[src/rtl/run_ctrl_pkg.sv]
// Shared types and constants for the run_ctrl launch/completion sequencer.
package run_ctrl_pkg;

  typedef enum logic [1:0] {
    ST_IDLE  = 2'd0,
    ST_ARMED = 2'd1,
    ST_RUN   = 2'd2,
    ST_DONE  = 2'd3
  } run_state_e;

  localparam int unsigned CNT_W_DEF = 16;
  localparam logic [CNT_W_DEF-1:0] CNT_SAT = '1;

endpackage

[src/rtl/run_ctrl_sat_counter.sv]
// Saturating up-counter with synchronous clear; clear has priority over enable.
module sat_counter
  import run_ctrl_pkg::*;
#(
  parameter int unsigned W = CNT_W_DEF
) (
  input  logic         clk,
  input  logic         rst,
  input  logic         clr,
  input  logic         en,
  output logic [W-1:0] cnt
);

  localparam logic [W-1:0] SAT = '1;

  always_ff @(posedge clk or posedge rst) begin
    if (rst) begin
      cnt <= '0;
    end else if (clr) begin
      cnt <= '0;
    end else if (en && (cnt != SAT)) begin
      cnt <= cnt + W'(1);
    end
  end

endmodule

[src/rtl/run_ctrl.sv]
// Host Start/Ack to core control sequencer with run-cycle count.
// Optional watchdog enabled by defining RUN_CTRL_WDOG_EN.
module run_ctrl
  import run_ctrl_pkg::*;
#(
  parameter int unsigned CNT_W      = CNT_W_DEF,
  parameter int unsigned WDOG_LIMIT = 1000
) (
  input  logic             Clk,
  input  logic             Reset,
  input  logic             Start,
  input  logic             Halt,
  output logic             CoreReset,
  output logic             CoreEn,
  output logic             Ack,
  output logic             Busy,
  output logic             Timeout,
  output logic [CNT_W-1:0] CycleCnt
);

  run_state_e state;
  logic       cnt_clr;
  logic       cnt_en;
  logic       wdog_hit;

`ifdef RUN_CTRL_WDOG_EN
  localparam logic [CNT_W-1:0] WDOG_LAST = CNT_W'(WDOG_LIMIT - 1);

  // Forced completion on the edge that would make the count reach the limit.
  assign wdog_hit = (state == ST_RUN) && !Halt && (CycleCnt == WDOG_LAST);
`else
  logic unused_wdog;

  assign unused_wdog = ^WDOG_LIMIT;
  assign wdog_hit    = 1'b0;
`endif

  assign cnt_en = (state == ST_RUN);

  // Counter clears on every entry into ARMED.
  always_comb begin
    cnt_clr = 1'b0;
    case (state)
      ST_IDLE, ST_DONE: cnt_clr = Start;
      ST_RUN:           cnt_clr = Start && !Halt && !wdog_hit;
      default:          cnt_clr = 1'b0;
    endcase
  end

  sat_counter #(
    .W(CNT_W)
  ) u_cycle_cnt (
    .clk(Clk),
    .rst(Reset),
    .clr(cnt_clr),
    .en (cnt_en),
    .cnt(CycleCnt)
  );

  // State and registered outputs move together so outputs never see inputs directly.
  always_ff @(posedge Clk or posedge Reset) begin
    if (Reset) begin
      state     <= ST_IDLE;
      CoreReset <= 1'b1;
      CoreEn    <= 1'b0;
      Ack       <= 1'b0;
      Busy      <= 1'b0;
      Timeout   <= 1'b0;
    end else begin
      case (state)
        ST_IDLE: begin
          if (Start) begin
            state   <= ST_ARMED;
            Timeout <= 1'b0;
          end
        end
        ST_ARMED: begin
          if (!Start) begin
            state     <= ST_RUN;
            CoreReset <= 1'b0;
            CoreEn    <= 1'b1;
            Busy      <= 1'b1;
          end
        end
        ST_RUN: begin
          if (Halt || wdog_hit) begin
            state   <= ST_DONE;
            CoreEn  <= 1'b0;
            Busy    <= 1'b0;
            Ack     <= 1'b1;
            Timeout <= wdog_hit;
          end else if (Start) begin
            state     <= ST_ARMED;
            CoreReset <= 1'b1;
            CoreEn    <= 1'b0;
            Busy      <= 1'b0;
          end
        end
        ST_DONE: begin
          if (Start) begin
            state     <= ST_ARMED;
            CoreReset <= 1'b1;
            Ack       <= 1'b0;
            Timeout   <= 1'b0;
          end
        end
        default: begin
          state     <= ST_IDLE;
          CoreReset <= 1'b1;
          CoreEn    <= 1'b0;
          Ack       <= 1'b0;
          Busy      <= 1'b0;
          Timeout   <= 1'b0;
        end
      endcase
    end
  end

endmodule

[config.mk]
export PLATFORM = ihp-sg13g2
export DESIGN_NAME = run_ctrl
export DESIGN_NICKNAME = d
export VERILOG_FILES = /design/src/rtl/run_ctrl_pkg.sv /design/src/rtl/run_ctrl_sat_counter.sv /design/src/rtl/run_ctrl.sv
export SDC_FILE = /design/constraint.sdc
export NUM_CORES = 1
export LEC_CHECK = 0
export BUFFER_PORTS_ARGS = -buffer_cell sg13g2_buf_2
export CAP_MARGIN = 0
export CORE_MARGIN = 20
export CORE_UTILIZATION = 56
export DETAILED_ROUTE_END_ITERATION = 7
export GPL_ROUTABILITY_DRIVEN = 0
export GPL_TIMING_DRIVEN = 0
export PLACE_DENSITY = 0.83
export SYNTH_ARGS = -nofsm -noshare
export SYNTH_HDL_FRONTEND = slang
export SYNTH_SLANG_ARGS = --single-unit
[constraint.sdc]
create_clock -name Clk -period 1.6 [get_ports Clk]
set_clock_uncertainty 0.2 [all_clocks]
set_input_delay 0.16 -clock Clk [delete_from_list [all_inputs] [get_ports Clk]]
set_output_delay 0.16 -clock Clk [all_outputs]
set_load 0.05 [all_outputs]
======== Yosys cells after proc, flatten, opt, wreduce, memory -nomap -nowiden ========
Cells that the tools add are included.
word-level totals
  word-level logic and storage cells ...... 50
  output and inout port bits .............. 21
  input port bits ......................... 4
  bits in registers ....................... 22
cells by class
  multiplexer cells ....................... 19
  equal/unequal tests ..................... 10
  $add $sub $neg .......................... 1
  reductions and logical operators ........ 14
operators with widths
  cell                   number
  $mux 16                2
  $add 16x1->16 const B  1
  $ne 16x16->1 const B   1
  $reduce_and 3->1       4
  $mux 1                 8
  $ne 2x2->1 const B     4
  $pmux 1 s2             4
  $reduce_bool 2->1      4
  $mux 2                 3
  $pmux 2 s3             1
  $eq 2x2->1 const B     2
  $ne 3x3->1 const B     1
  $pmux 1 s3             1
  $reduce_bool 3->1      1
  $eq 2x1->1 const B     1
  $logic_and 1x1->1      2
  $logic_not 2->1        1
  $ne 2x1->1 const B     1
  $reduce_or 2->1        1
  $logic_not 1->1        1

======== Depth between registers and ports, before layout ========
Gate-level depths: netlist (run 1).
  depth after elaboration ................. 4
  depth in mapped cells ................... 7
  mapped depth without buffers ............ 4

======== Hierarchy ========
From an unflattened synthesis (run 1), not the netlist that was laid out.
unflattened totals
  cells, all modules ...................... 128
  area, all modules ....................... 2026.7 um2
by module, submodules not included
  module       area each (um2)  seq. area each (um2)  cells each  times used
  sat_counter  1562.2           783.8                 97          1
  run_ctrl     464.5            244.9                 31          1

======== Least setup slack after synthesis (run 1) ========
OpenSTA, ideal clock, no wires.
  path type ............................... register to register
  from .................................... reg u_cycle_cnt.cnt[0]
  to ...................................... reg u_cycle_cnt.cnt[2]
  stages on the path, launching flop included .. 6
  buffers on the path ..................... 1
  arrival time ............................ 1312 ps
  slack ................................... -34 ps
  required time ........................... 1278 ps
  cells stage by stage .................... dfrbpq_1 > nand4_1 > or4_2 > buf_4 > nand4_1 > mux2_1
on the way
  cells in the longest elaborated chain, start to end .. 3
  elaborated cells on any way between the ends .. 6
RTL lines
  item                                           RTL line                                                RTL
  start, declared                                run_ctrl_sat_counter.sv:11                              output logic [W-1:0] cnt
  start signal, assigned                         run_ctrl_sat_counter.sv:22                              cnt <= cnt + W'(1);
  $add 16x1->16 or $ne 16x16->1 (tied branches)  run_ctrl_sat_counter.sv:22, run_ctrl_sat_counter.sv:21
  $mux 16 or $logic_and 1x1->1 (tied branches)   run_ctrl_sat_counter.sv:21                              end else if (en && (cnt != SAT)) begin
  $mux 16 or $reduce_bool 2->1 (tied branches)   -
Several ways; a longest one is shown, not always the timed one. The select of a mux whose other input is x is not followed.
A chain may end at the register's enable or synchronous reset.

======== Worst setup path after layout (run 1) ========
  from .................................... reg state[1]
  to ...................................... reg u_cycle_cnt.cnt[4]
on the way
  cells in the longest elaborated chain, start to end .. 4
  elaborated cells on any way between the ends .. 8
RTL lines
  item                                           RTL line        RTL
  start, declared                                run_ctrl.sv:21  run_state_e state;
  start signal, assigned                         run_ctrl.sv:63  state <= ST_IDLE;
  start signal, assigned                         run_ctrl.sv:73  state <= ST_ARMED;
  start signal, assigned                         run_ctrl.sv:79  state <= ST_RUN;
  $eq 2x2->1 or $logic_not 2->1 (tied branches)  run_ctrl.sv:43  case (state)
  $reduce_or 2->1 (no line)                      -
  $pmux 1 s2                                     run_ctrl.sv:43
  $mux 16 or $reduce_bool 2->1 (tied branches)   -
Several ways; a longest one is shown, not always the timed one.

==> results of run 1 <==
cell type report:
class | count | area (um^2)
multi-input cells | 105 | 1168
flip-flops and latches | 21 | 1049
clock buffers | 5 | 45.36
tie cells | 1 | 7.258
repair buffers | 42 | 384.7
plain buffers | 8 | 68.95
clock inverters | 3 | 16.33
fillers | 176 | 1067
inverters | 10 | 54.43
power groups by stage:
stage	sequential, uW	combinational (uW)	clock [uW]
6_report	750	170	190
3_5_place_dp	763	160	0
4_1_cts	749	164	193
2_1_floorplan	791	79.3	0
3_3_place_gp	761	147	0
5_1_grt	751	182	212
synth_stat cells (3+ instances only):
cell type and count:
or3_1 4, nand2_1 5, nor2_1 14, nor4_1 8, a21oi_1 8, inv_1 10
a21o_1 3, and4_1 6, and3_1 3, and2_1 3, nand2b_1 4, nor3_1 3
a221oi_1 5, o21ai_1 6, dfrbpq_1 21, buf_1 6, nor2b_1 8, nand3_1 5
nand4_1 7, mux2_1 7
what timing repair did:
action | 4_1_cts | 5_1_grt
hold buffers | 1 | 0
endpoints found under the setup margin | 13 | 12
setup buffers | 6 | 0
pin swaps | 4 | 5
gates resized for setup | 4 | 17
endpoints found under the hold margin | 1 | 0
worst register-to-register path, delay by kind of cell, from the launching register on:
family | cells | stage delay [ns]
muxes | 1 | 0.12
and+or+nand+nor | 3 | 0.27
DFF | 1 | 0.19
buffers and inverters | 6 | 0.66
state kept, by name, indices dropped and copies added, names as in the netlist:
| signal | cells |
|---|---|
| Busy | 1 |
| CoreReset | 1 |
| Ack | 1 |
| u_cycle_cnt.cnt | 16 |
| state | 2 |
cell families after synthesis:
group / after synthesis / synth area share (%)
simple gates: 76 / 33.94
compound gates: 22 / 10.31
flops: 21 / 44.65
buf+inv: 18 / 5.276
mux: 7 / 5.512
other cells: 1 / 0.3150
per-layer routing:
metal / up-vias / part of all wire, % / GRT usage [%]
Metal5: - / 0 / 0
Metal4: 0 / 9.5 / 0.3643
Metal3: 78 / 39 / 9.216
Metal1: 641 / - / -
Metal2: 592 / 51 / 19.95
through the flow:
step	setup WS [ns]	hold WS (ns)	utilization (%)	instances
6_report	0.06879	0.03918	72.37	195
5_1_grt	-0.01084	0.04633	72.37	195
4_1_cts	0.0006806	0.02300	70.82	195
3_5_place_dp	-0.2005	0.1005	67.48	180
3_3_place_gp	0.01642	0.08528	65.23	168
2_1_floorplan	0.007101	0.09353	-	145
worst paths after layout:
check                           cells after the start                 start  slack, ns                         endpoint
worst min register to register                      2       Ack$_DFFE_PP0P_       0.12                  Ack$_DFFE_PP0P_
worst max-delay path                               10  state[1]$_DFFE_PP0P_       0.07   u_cycle_cnt.cnt[4]$_DFFE_PP0P_
worst min-delay path                                3                 Start       0.04             state[0]$_DFFE_PP0P_
worst max register to register                     10  state[1]$_DFFE_PP0P_       0.07   u_cycle_cnt.cnt[4]$_DFFE_PP0P_
max in group asynchronous                           4                 Reset       0.71  u_cycle_cnt.cnt[11]$_DFFE_PP0P_
min in group asynchronous                           3                 Reset       0.18  u_cycle_cnt.cnt[13]$_DFFE_PP0P_
==> Flow_metrics.wiki, run 1 <==
{| class="wikitable"
! Metric !! Value
|-
| Worst Setup End Kind || flop
|-
| Site Rows || 16
|-
| Critical path launch point type || flop
|-
| Total number of tap cells || 0
|-
| Power per unit of standard cell area || 397.1 mW/mm^2
|-
| Data arrival time of the worst path || between 1 and 1.5 ns
|-
| Height of the die || approximately 100 um
|-
| Maximum Capacitance Violations || 0
|-
| Proportion of layout cells with a drive suffix above 1 || roughly 28%
|-
| Required @ worst endpoint || around 1.5 ns
|-
| Detail Placement HPWL || a little under 4000 um
|-
| Overall die area || ~0.011 mm^2
|-
| Drt pass-1 iters || 4
|-
| Horizontal die dimension || roughly 100 um
|-
| Initial antenna violation count || 0
|-
| Pin count of the biggest net entering global routing || 9
|-
| HP Class || in2reg
|-
| First-iteration detailed-routing DRC count || approximately 150
|-
| Critical-path maximum fanout || 8
|-
| Detailed-route DRC error count || 0
|-
| Post-layout nets || roughly 200
|-
| Status || completed
|-
| Summed instance area of the synthesized netlist || approximately 0.0023 mm^2
|-
| Setup TNS Final || 0 ns
|-
| Commonest cells after routing, fill and taps aside || 34 x buf_2, 16 x buf_1, 14 x nor2_1
|-
| Signed area change from the synthesized netlist to the final layout || 21.26%
|-
| Max-slew violations || 0
|-
| Clk network pwr share || 17.1%
|-
| Logic gate share of total power || between 15 and 20%
|-
| Via count of the first global-routing pass || ~1200
|-
| Initial cell density of the core || 59.68%
|-
| # setup viols final || 0
|-
| Post-place instance area || between 0.002 and 0.003 mm^2
|-
| Clock root buffer master || buf_2
|-
| Post-layout instance area || 0.002794 mm^2
|-
| Gr usage total || 6.995%
|-
| CTS tree || done
|-
| Cell leakage power || a little over 0.08 uW
|-
| Switch Pwr || about 250 uW
|-
| Metal3 wire length || 2062 um
|-
| Number of failing hold endpoints at the final stage || 0
|-
| Final Critical Period || roughly 1.5 ns
|-
| Max-fanout violation count || 0
|-
| Max clock buf depth || 2
|-
| Number of buffers added by the clock tree synthesis step || 5
|-
| Maximum clock frequency || between 600 and 700 MHz
|-
| First-pass GRT wire length || 8143 um
|-
| Metal4 wire length || ~500 um
|-
| Fraction of post-synthesis cell area in the top cell type by area || about 45%
|-
| Top cell family by delay on the critical path || buffers and inverters
|-
| Number of clock sinks seen by CTS || 21
|-
| Cells after Synth || between 100 and 150
|-
| Largest stage delay on the critical path || between 0.15 and 0.2 ns
|-
| Overflow after GRT || 0
|-
| Total buffers and inverters traversed by the critical path || 6
|-
| Largest area contributor in the synthesized netlist || dfrbpq_1
|-
| Average footprint of a synthesized cell || around 16 um^2
|-
| Count of warnings emitted by yosys || 1
|-
| Routed wire per std cell || ~27 um
|-
| Register bit total from synthesis || 21
|-
| Tcrit/Tclk final || 95.70%
|-
| Antenna diodes || 0
|-
| Cells along the critical path || buf_1, buf_4, nand2b_1, and3_1, buf_2, buf_4, buf_2, buf_4, nor2_1, mux2_1
|-
| Distinct cells, synth || 27
|-
| Count of boundary I/O pins || 25
|-
| Worst path most repeated cell || buf_4
|-
| H-Tree Depth || 2
|-
| Vias || between 1000 and 1500
|-
| Post-CTS clock slew at the launch and capture registers of the worst setup and hold paths || approximately 0.070 ns
|-
| Standard cell core area || a little under 0.004 mm^2
|-
| Top cells by area in the synthesized netlist || dfrbpq_1 45%, mux2_1 5.5%, nor2_1 4.4%
|-
| Drt total wl || approximately 5200 um
|-
| Internal power contribution || 861.0 uW
|-
| Post-layout total power || 1110 uW
|-
| Synth Net Count || 149
|-
| Most used flip-flop cell after synthesis || dfrbpq_1
|-
| # port buffers || 23
|-
| Antenna viol nets, final || 0
|-
| Sum of routed wire segments on Metal2 || approximately 2700 um
|-
| Clock latency of the later-clocked register in the worst-skew pair || 0.21 ns
|-
| Fraction of power spent switching nets || around 22%
|-
| Leading cell type in the layout, fill and taps excluded || buf_2
|-
| Share of the yosys chip area belonging to registers || 44.65%
|-
| Peak supply drop || 0.004280 V
|-
| Transition time at the pin with the least slew margin || roughly 0.29 ns
|-
| WS Path Type || reg2reg
|-
| Cell with the biggest individual delay on the critical path || dfrbpq_1
|-
| Sequential power share || 67.6%
|-
| Number of vias per cell || roughly 6.7
|-
| Max_slew headroom || 88.45%
|}
Note: power is estimated with default switching activity, not from simulation.
==> run 2: changes to the inputs <==
CORE_UTILIZATION = 55   (was 56)
PLACE_DENSITY = 0.82   (was 0.83)
clock period = 1.89 ns   (was 1.6 ns; I/O delays follow)
==> run 2 against run 1 <==
Sequential share of layout area grew 0.39 points. Non-clock buffer count down 2. Worst hold slack worse by 0.0044 ns. Critical path depth stayed put. Final area shrank 2.9%. Clock power shrank 18%. Final cell count down 1.0%. Critical path type unchanged. Largest power group unchanged. Highest routed layer unchanged.
==> Flow_metrics.wiki, run 2 (synthesis gave the netlist of run 1 again) <==
{| class="wikitable"
! Metric !! Value
|-
| Depth of the most critical reg-to-reg path || 10
|-
| Overflow after GRT || 0
|-
| Drt total wl || ~5000 um
|-
| Overall die area || 0.01097 mm^2
|-
| First-pass GRT wire length || between 7000 and 8000 um
|-
| Cells along the critical path || buf_1, buf_1, nand3b_1, and3_1, buf_2, buf_1, buf_1, buf_1, nor2b_1, mux2_1
|-
| Cell with the biggest individual delay on the critical path || dfrbpq_1
|-
| Antenna viol nets, final || 0
|-
| Height of the die || approximately 100 um
|-
| Clock root buffer master || buf_2
|-
| WS Path Type || reg2reg
|-
| Antenna diodes || 0
|-
| Post-layout instance area || 0.002713 mm^2
|-
| Origin of the worst setup path || state[0]$_DFFE_PP0P_
|-
| CTS tree || done
|-
| Number of buffers added by the clock tree synthesis step || 5
|-
| Initial antenna violation count || 0
|-
| Commonest cells after routing, fill and taps aside || 29 x buf_2, 21 x dfrbpq_1, 21 x buf_1
|-
| Critical-path maximum fanout || 8
|-
| Cell leakage power || between 0.08 and 0.09 uW
|-
| Critical register-to-register path startpoint || state[0]$_DFFE_PP0P_
|-
| Largest register FFs || 16
|-
| Vias || roughly 1300
|-
| CP endpoint || u_cycle_cnt.cnt[1]$_DFFE_PP0P_
|-
| Maximum clock frequency || 564.0 MHz
|-
| First-iteration detailed-routing DRC count || ~170
|-
| Maximum Capacitance Violations || 0
|-
| Worst Setup End Kind || flop
|-
| Drt pass-1 iters || 4
|-
| Worst-case register-to-register setup slack || between 0.1 and 0.15 ns
|-
| Count of boundary I/O pins || 25
|-
| # setup viols final || 0
|-
| Status || completed
|-
| Signed area change from the synthesized netlist to the final layout || 17.72%
|-
| Routed wire per std cell || ~25 um
|-
| Number of clock sinks seen by CTS || 21
|-
| HP Class || in2reg
|-
| Required @ worst endpoint || ~1.8 ns
|-
| Pin count of the biggest net entering global routing || 9
|-
| Reg2Reg Capture Point || u_cycle_cnt.cnt[1]$_DFFE_PP0P_
|-
| Post-CTS clock slew at the launch and capture registers of the worst setup and hold paths || around 0.060 ns
|-
| Proportion of layout cells with a drive suffix above 1 || between 10% and 20%
|-
| Detail Placement HPWL || 3849 um
|-
| Site Rows || 16
|-
| Number of failing hold endpoints at the final stage || 0
|-
| Initial cell density of the core || 59.24%
|-
| Standard cell core area || between 0.003 and 0.004 mm^2
|-
| Detailed-route DRC error count || 0
|-
| Number of buffers inserted by hold repair at cts || 0
|-
| Max clock buf depth || 2
|-
| Biggest regs || u_cycle_cnt.cnt (16), state (2)
|-
| Top reg by flops || u_cycle_cnt.cnt
|-
| Total number of tap cells || 0
|-
| Transition time at the pin with the least slew margin || ~0.36 ns
|-
| Resized Gates After CTS || 0
|-
| Critical path launch point type || flop
|-
| Worst path most repeated cell || buf_1
|-
| # port buffers || 23
|-
| Largest stage delay on the critical path || approximately 0.18 ns
|-
| Gr usage total || around 6.3%
|-
| Via count of the first global-routing pass || 1238
|-
| Max_slew headroom || about 86%
|-
| Data arrival time of the worst path || roughly 1.7 ns
|-
| Post-place instance area || between 0.002 and 0.003 mm^2
|-
| Tcrit/Tclk final || 93.81%
|-
| Leading cell type in the layout, fill and taps excluded || buf_2
|-
| Clock latency of the later-clocked register in the worst-skew pair || 0.20 ns
|-
| Max-slew violations || 0
|-
| Hold slack || roughly 0.035 ns
|-
| Post-layout nets || ~200
|-
| Power per unit of standard cell area || approximately 340 mW/mm^2
|-
| Horizontal die dimension || roughly 100 um
|-
| Final Critical Period || between 1.5 and 2 ns
|-
| Number of vias per cell || approximately 6.7
|-
| Peak supply drop || roughly 0.0017 V
|-
| Max-fanout violation count || 0
|-
| H-Tree Depth || 2
|}
[run 2: cell count changes in the layout (fill, tap and decap cells not counted), sizes merged]
cell         change
buf              -1
dlygate4sd3      -1
[run 2: area by class of cell]
class                   instances  area, um^2
fillers                       206        1178
clock buffers                   5       45.36
plain buffers                   8       67.13
flip-flops and latches         21        1029
clock inverters                 3       16.33
inverters                      10       54.43
repair buffers                 40       346.6
tie cells                       1       7.258
multi-input cells             105        1147
[run 2: repair_timing]
action	CTS	global route
setup buffers	0	5
endpoints found under the setup margin	0	7
hold endpoints to repair	0	0
[run 2: worst max-delay path: cells and delay by family, from the launching register on]
kind / cells / cell delay [ns]
buffers and inverters: 6 / 0.83
and+or+nand+nor: 3 / 0.33
DFF: 1 / 0.18
muxes: 1 / 0.12
[run 2: how the worst min path moves through the flow]
stage                                      from                    end  slack [ns]  depth (start not counted)
after CTS                                  Halt   state[0]$_DFFE_PP0P_        0.03                          3
after detailed placement        Ack$_DFFE_PP0P_        Ack$_DFFE_PP0P_        0.09                          2
final                                      Halt   state[0]$_DFFE_PP0P_        0.03                          3
after global placement          Ack$_DFFE_PP0P_        Ack$_DFFE_PP0P_        0.08                          2
after global routing                       Halt   state[0]$_DFFE_PP0P_        0.03                          3
after floorplan           CoreReset$_DFFE_PP1P_  CoreReset$_DFFE_PP1P_        0.11                          2
[run 2: layer usage]
| layer | wire length [um] | vias to the layer above | track usage (%) | part of all wire (%) |
|---|---|---|---|---|
| Metal1 | - | 636 | - | - |
| Metal2 | 2416 | 574 | 16.41 | 49 |
| Metal3 | 2058 | 80 | 9.403 | 42 |
| Metal4 | 427 | 0 | 0.4091 | 8.7 |
| Metal5 | 0 | - | 0 | 0 |
[run 2: through the flow]
| stage | power (uW) | TNS (ns) | utilization [%] | setup WS [ns] | cells |
|---|---|---|---|---|---|
| finish | 924.8 | 0 | 69.73 | 0.1169 | 193 |
| global route | 955.0 | -0.001633 | 69.73 | -0.001601 | 193 |
| CTS | 925.8 | 0 | 68.42 | 0.05557 | 188 |
| detailed placement | 779.2 | 0 | 66.84 | 0.09869 | 180 |
| global placement | 767.3 | 0 | 64.60 | 0.2544 | 168 |
| floorplan | 735.0 | 0 | - | 0.2561 | 145 |
[run 2: where the power goes]
group          internal (uW)  switching, uW
logic                   42.5           93.7
clock network           57.7           98.1
registers                621           12.1
==> run 3: changes to the inputs <==
GPL_TIMING_DRIVEN = unset   (was 0)
==> run 3 against run 2 <==
Final cell count shrank 6.7%. Combinational power shrank 8%. Sequential share of layout area grew 1.6 points. Worst hold slack lost 0.0015 ns. Wire length shrank 8.4%. Sequential cell count is the same. Total power shrank 0.76%. Clock-buffer cell count is the same. Highest routed layer unchanged.
==> Flow_metrics.wiki, run 3 (synthesis gave the netlist of run 1 again) <==
{| class="wikitable"
! Metric !! Value
|-
| HP Class || in2reg
|-
| WS Path Type || reg2reg
|-
| Leading cell type in the layout, fill and taps excluded || buf_2
|-
| Setup slack of the critical path after layout || 0.2207 ns
|-
| Antenna viol nets, final || 0
|-
| Max-fanout violation count || 0
|-
| Power per unit of standard cell area || between 300 and 400 mW/mm^2
|-
| Critical register-to-register path startpoint || u_cycle_cnt.cnt[0]$_DFFE_PP0P_
|-
| Critical path launch point type || flop
|-
| Top reg by flops || u_cycle_cnt.cnt
|-
| Max clock buf depth || 2
|-
| Depth of the most critical reg-to-reg path || 5
|-
| Number of vias per cell || approximately 6.8
|-
| Initial antenna violation count || 0
|-
| Initial cell density of the core || 59.24%
|-
| Signed area change from the synthesized netlist to the final layout || 12.99%
|-
| Number of buffers inserted by hold repair at cts || 1
|-
| Largest register FFs || 16
|-
| Maximum clock frequency || ~600 MHz
|-
| Transition time at the pin with the least slew margin || around 0.34 ns
|-
| # setup viols final || 0
|-
| Number of post-CTS setup repair buffers || 0
|-
| Antenna diodes || 0
|-
| Cell leakage power || 0.09223 uW
|-
| Worst Setup End Kind || flop
|-
| Number of clock sinks seen by CTS || 21
|-
| CP endpoint || u_cycle_cnt.cnt[6]$_DFFE_PP0P_
|-
| # port buffers || 23
|-
| Reg2Reg Capture Point || u_cycle_cnt.cnt[6]$_DFFE_PP0P_
|-
| Resized Gates After CTS || 0
|-
| Total number of tap cells || 0
|-
| Data arrival time of the worst path || about 1.6 ns
|-
| Proportion of layout cells with a drive suffix above 1 || about 18%
|-
| First-iteration detailed-routing DRC count || approximately 130
|-
| Max-slew violations || 0
|-
| RSZ-0062 raised after global routing || no
|-
| Status || completed
|-
| Worst-case register-to-register setup slack || between 0.2 and 0.25 ns
|-
| Tcrit/Tclk final || 88.32%
|-
| Post-layout nets || approximately 180
|-
| Final Core Density || ~67%
|-
| Biggest regs || u_cycle_cnt.cnt (16), state (2)
|-
| Max_slew headroom || between 80% and 90%
|-
| Gr usage total || under 10%
|-
| Fillcell total || ~200
|-
| Peak supply drop || 0.001930 V
|-
| Site Rows || 16
|-
| Origin of the worst setup path || u_cycle_cnt.cnt[0]$_DFFE_PP0P_
|-
| Worst slack after detailed placement || 0.2494 ns
|-
| CTS tree || done
|-
| Number of failing hold endpoints at the final stage || 0
|-
| Setup TNS Final || 0 ns
|-
| Clock root buffer master || buf_2
|-
| Drt pass-1 iters || 4
|-
| Detailed-route DRC error count || 0
|-
| Count of boundary I/O pins || 25
|-
| Post-CTS clock slew at the launch and capture registers of the worst setup and hold paths || around 0.070 ns
|-
| Metal3 wire length || 1979 um
|-
| Horizontal die dimension || ~100 um
|-
| Routed wire per std cell || about 25 um
|-
| Critical-path maximum fanout || 8
|-
| Maximum Capacitance Violations || 0
|-
| Detail Placement HPWL || around 3500 um
|-
| Metal4 wire length || about 220 um
|-
| Number of buffers added by the clock tree synthesis step || 5
|-
| Height of the die || 104.7 um
|-
| Pin count of the biggest net entering global routing || 9
|-
| Sum of routed wire segments on Metal2 || 2285 um
|-
| Clock latency of the later-clocked register in the worst-skew pair || around 0.2 ns
|-
| H-Tree Depth || 2
|-
| Required @ worst endpoint || approximately 1.8 ns
|-
| Vias || between 1000 and 1500
|-
| Via count of the first global-routing pass || 1218
|-
| Overflow after GRT || 0
|-
| Final Critical Period || 1.669 ns
|-
| Standard cell core area || 0.003890 mm^2
|-
| Drt total wl || 4489 um
|-
| First-pass GRT wire length || roughly 7600 um
|-
| Overall die area || about 0.011 mm^2
|-
| Commonest cells after routing, fill and taps aside || 28 x buf_2, 21 x dfrbpq_1, 14 x nor2_1
|}
## run 3: cell types whose count changed in the layout (fill, tap and decap cells not counted), sizes merged
cell,delta
buf,-14
dlygate4sd3,+1
## run 3: report_power, final
part	total [uW]	internal, uW	switching (uW)
registers	636	621	15.0
clock network	157	57.7	99.0
logic	125	38.5	86.6
total	918	717	201
## run 3: stage by stage
stage / hold slack (ns) / total power (uW) / instances / instance area [um^2]
floorplan: 0.1070 / 735.0 / 145 / 2304
global placement: 0.08578 / 766.6 / 171 / 2526
detailed placement: 0.09476 / 771.4 / 171 / 2526
CTS: 0.01858 / 923.6 / 180 / 2604
global route: 0.04114 / 953.1 / 180 / 2604
finish: 0.03328 / 917.7 / 180 / 2604
## run 3: layout make-up
class | instances | area, um^2 | area share (%)
Timing Repair Buffer | 35 | 304.8 | 11.71
Multi-Input combinational cell | 105 | 1147 | 44.04
Inverter | 10 | 54.43 | 2.091
Sequential cell | 21 | 1029 | 39.51
Tie cell | 1 | 7.258 | 0.2787
Clock buffer | 5 | 45.36 | 1.742
Clock inverter | 3 | 16.33 | 0.6272
## run 3: worst max-delay path, cell delays in order (launching register included)
cell,delay [ns]
dfrbpq_1,0.26
nand4_1,0.34
or4_2,0.35
buf_1,0.14
a221oi_1,0.16
or3_1,0.11
## run 3: how the worst min path moves through the flow
stage | start | to | slack (ns) | cells after the start
after floorplan | CoreReset$_DFFE_PP1P_ | CoreReset$_DFFE_PP1P_ | 0.11 | 2
final | Halt | state[0]$_DFFE_PP0P_ | 0.03 | 3
after global routing | Halt | state[0]$_DFFE_PP0P_ | 0.04 | 3
after detailed placement | Ack$_DFFE_PP0P_ | Ack$_DFFE_PP0P_ | 0.09 | 2
after CTS | Halt | state[0]$_DFFE_PP0P_ | 0.02 | 3
after global placement | Ack$_DFFE_PP0P_ | Ack$_DFFE_PP0P_ | 0.09 | 2
## run 3: per-layer routing
metal / global-route usage [%] / share of wire [%]
Metal4: 0.2273 / 5.0
Metal2: 16.77 / 51
Metal3: 9.303 / 44
Metal5: 0 / 0
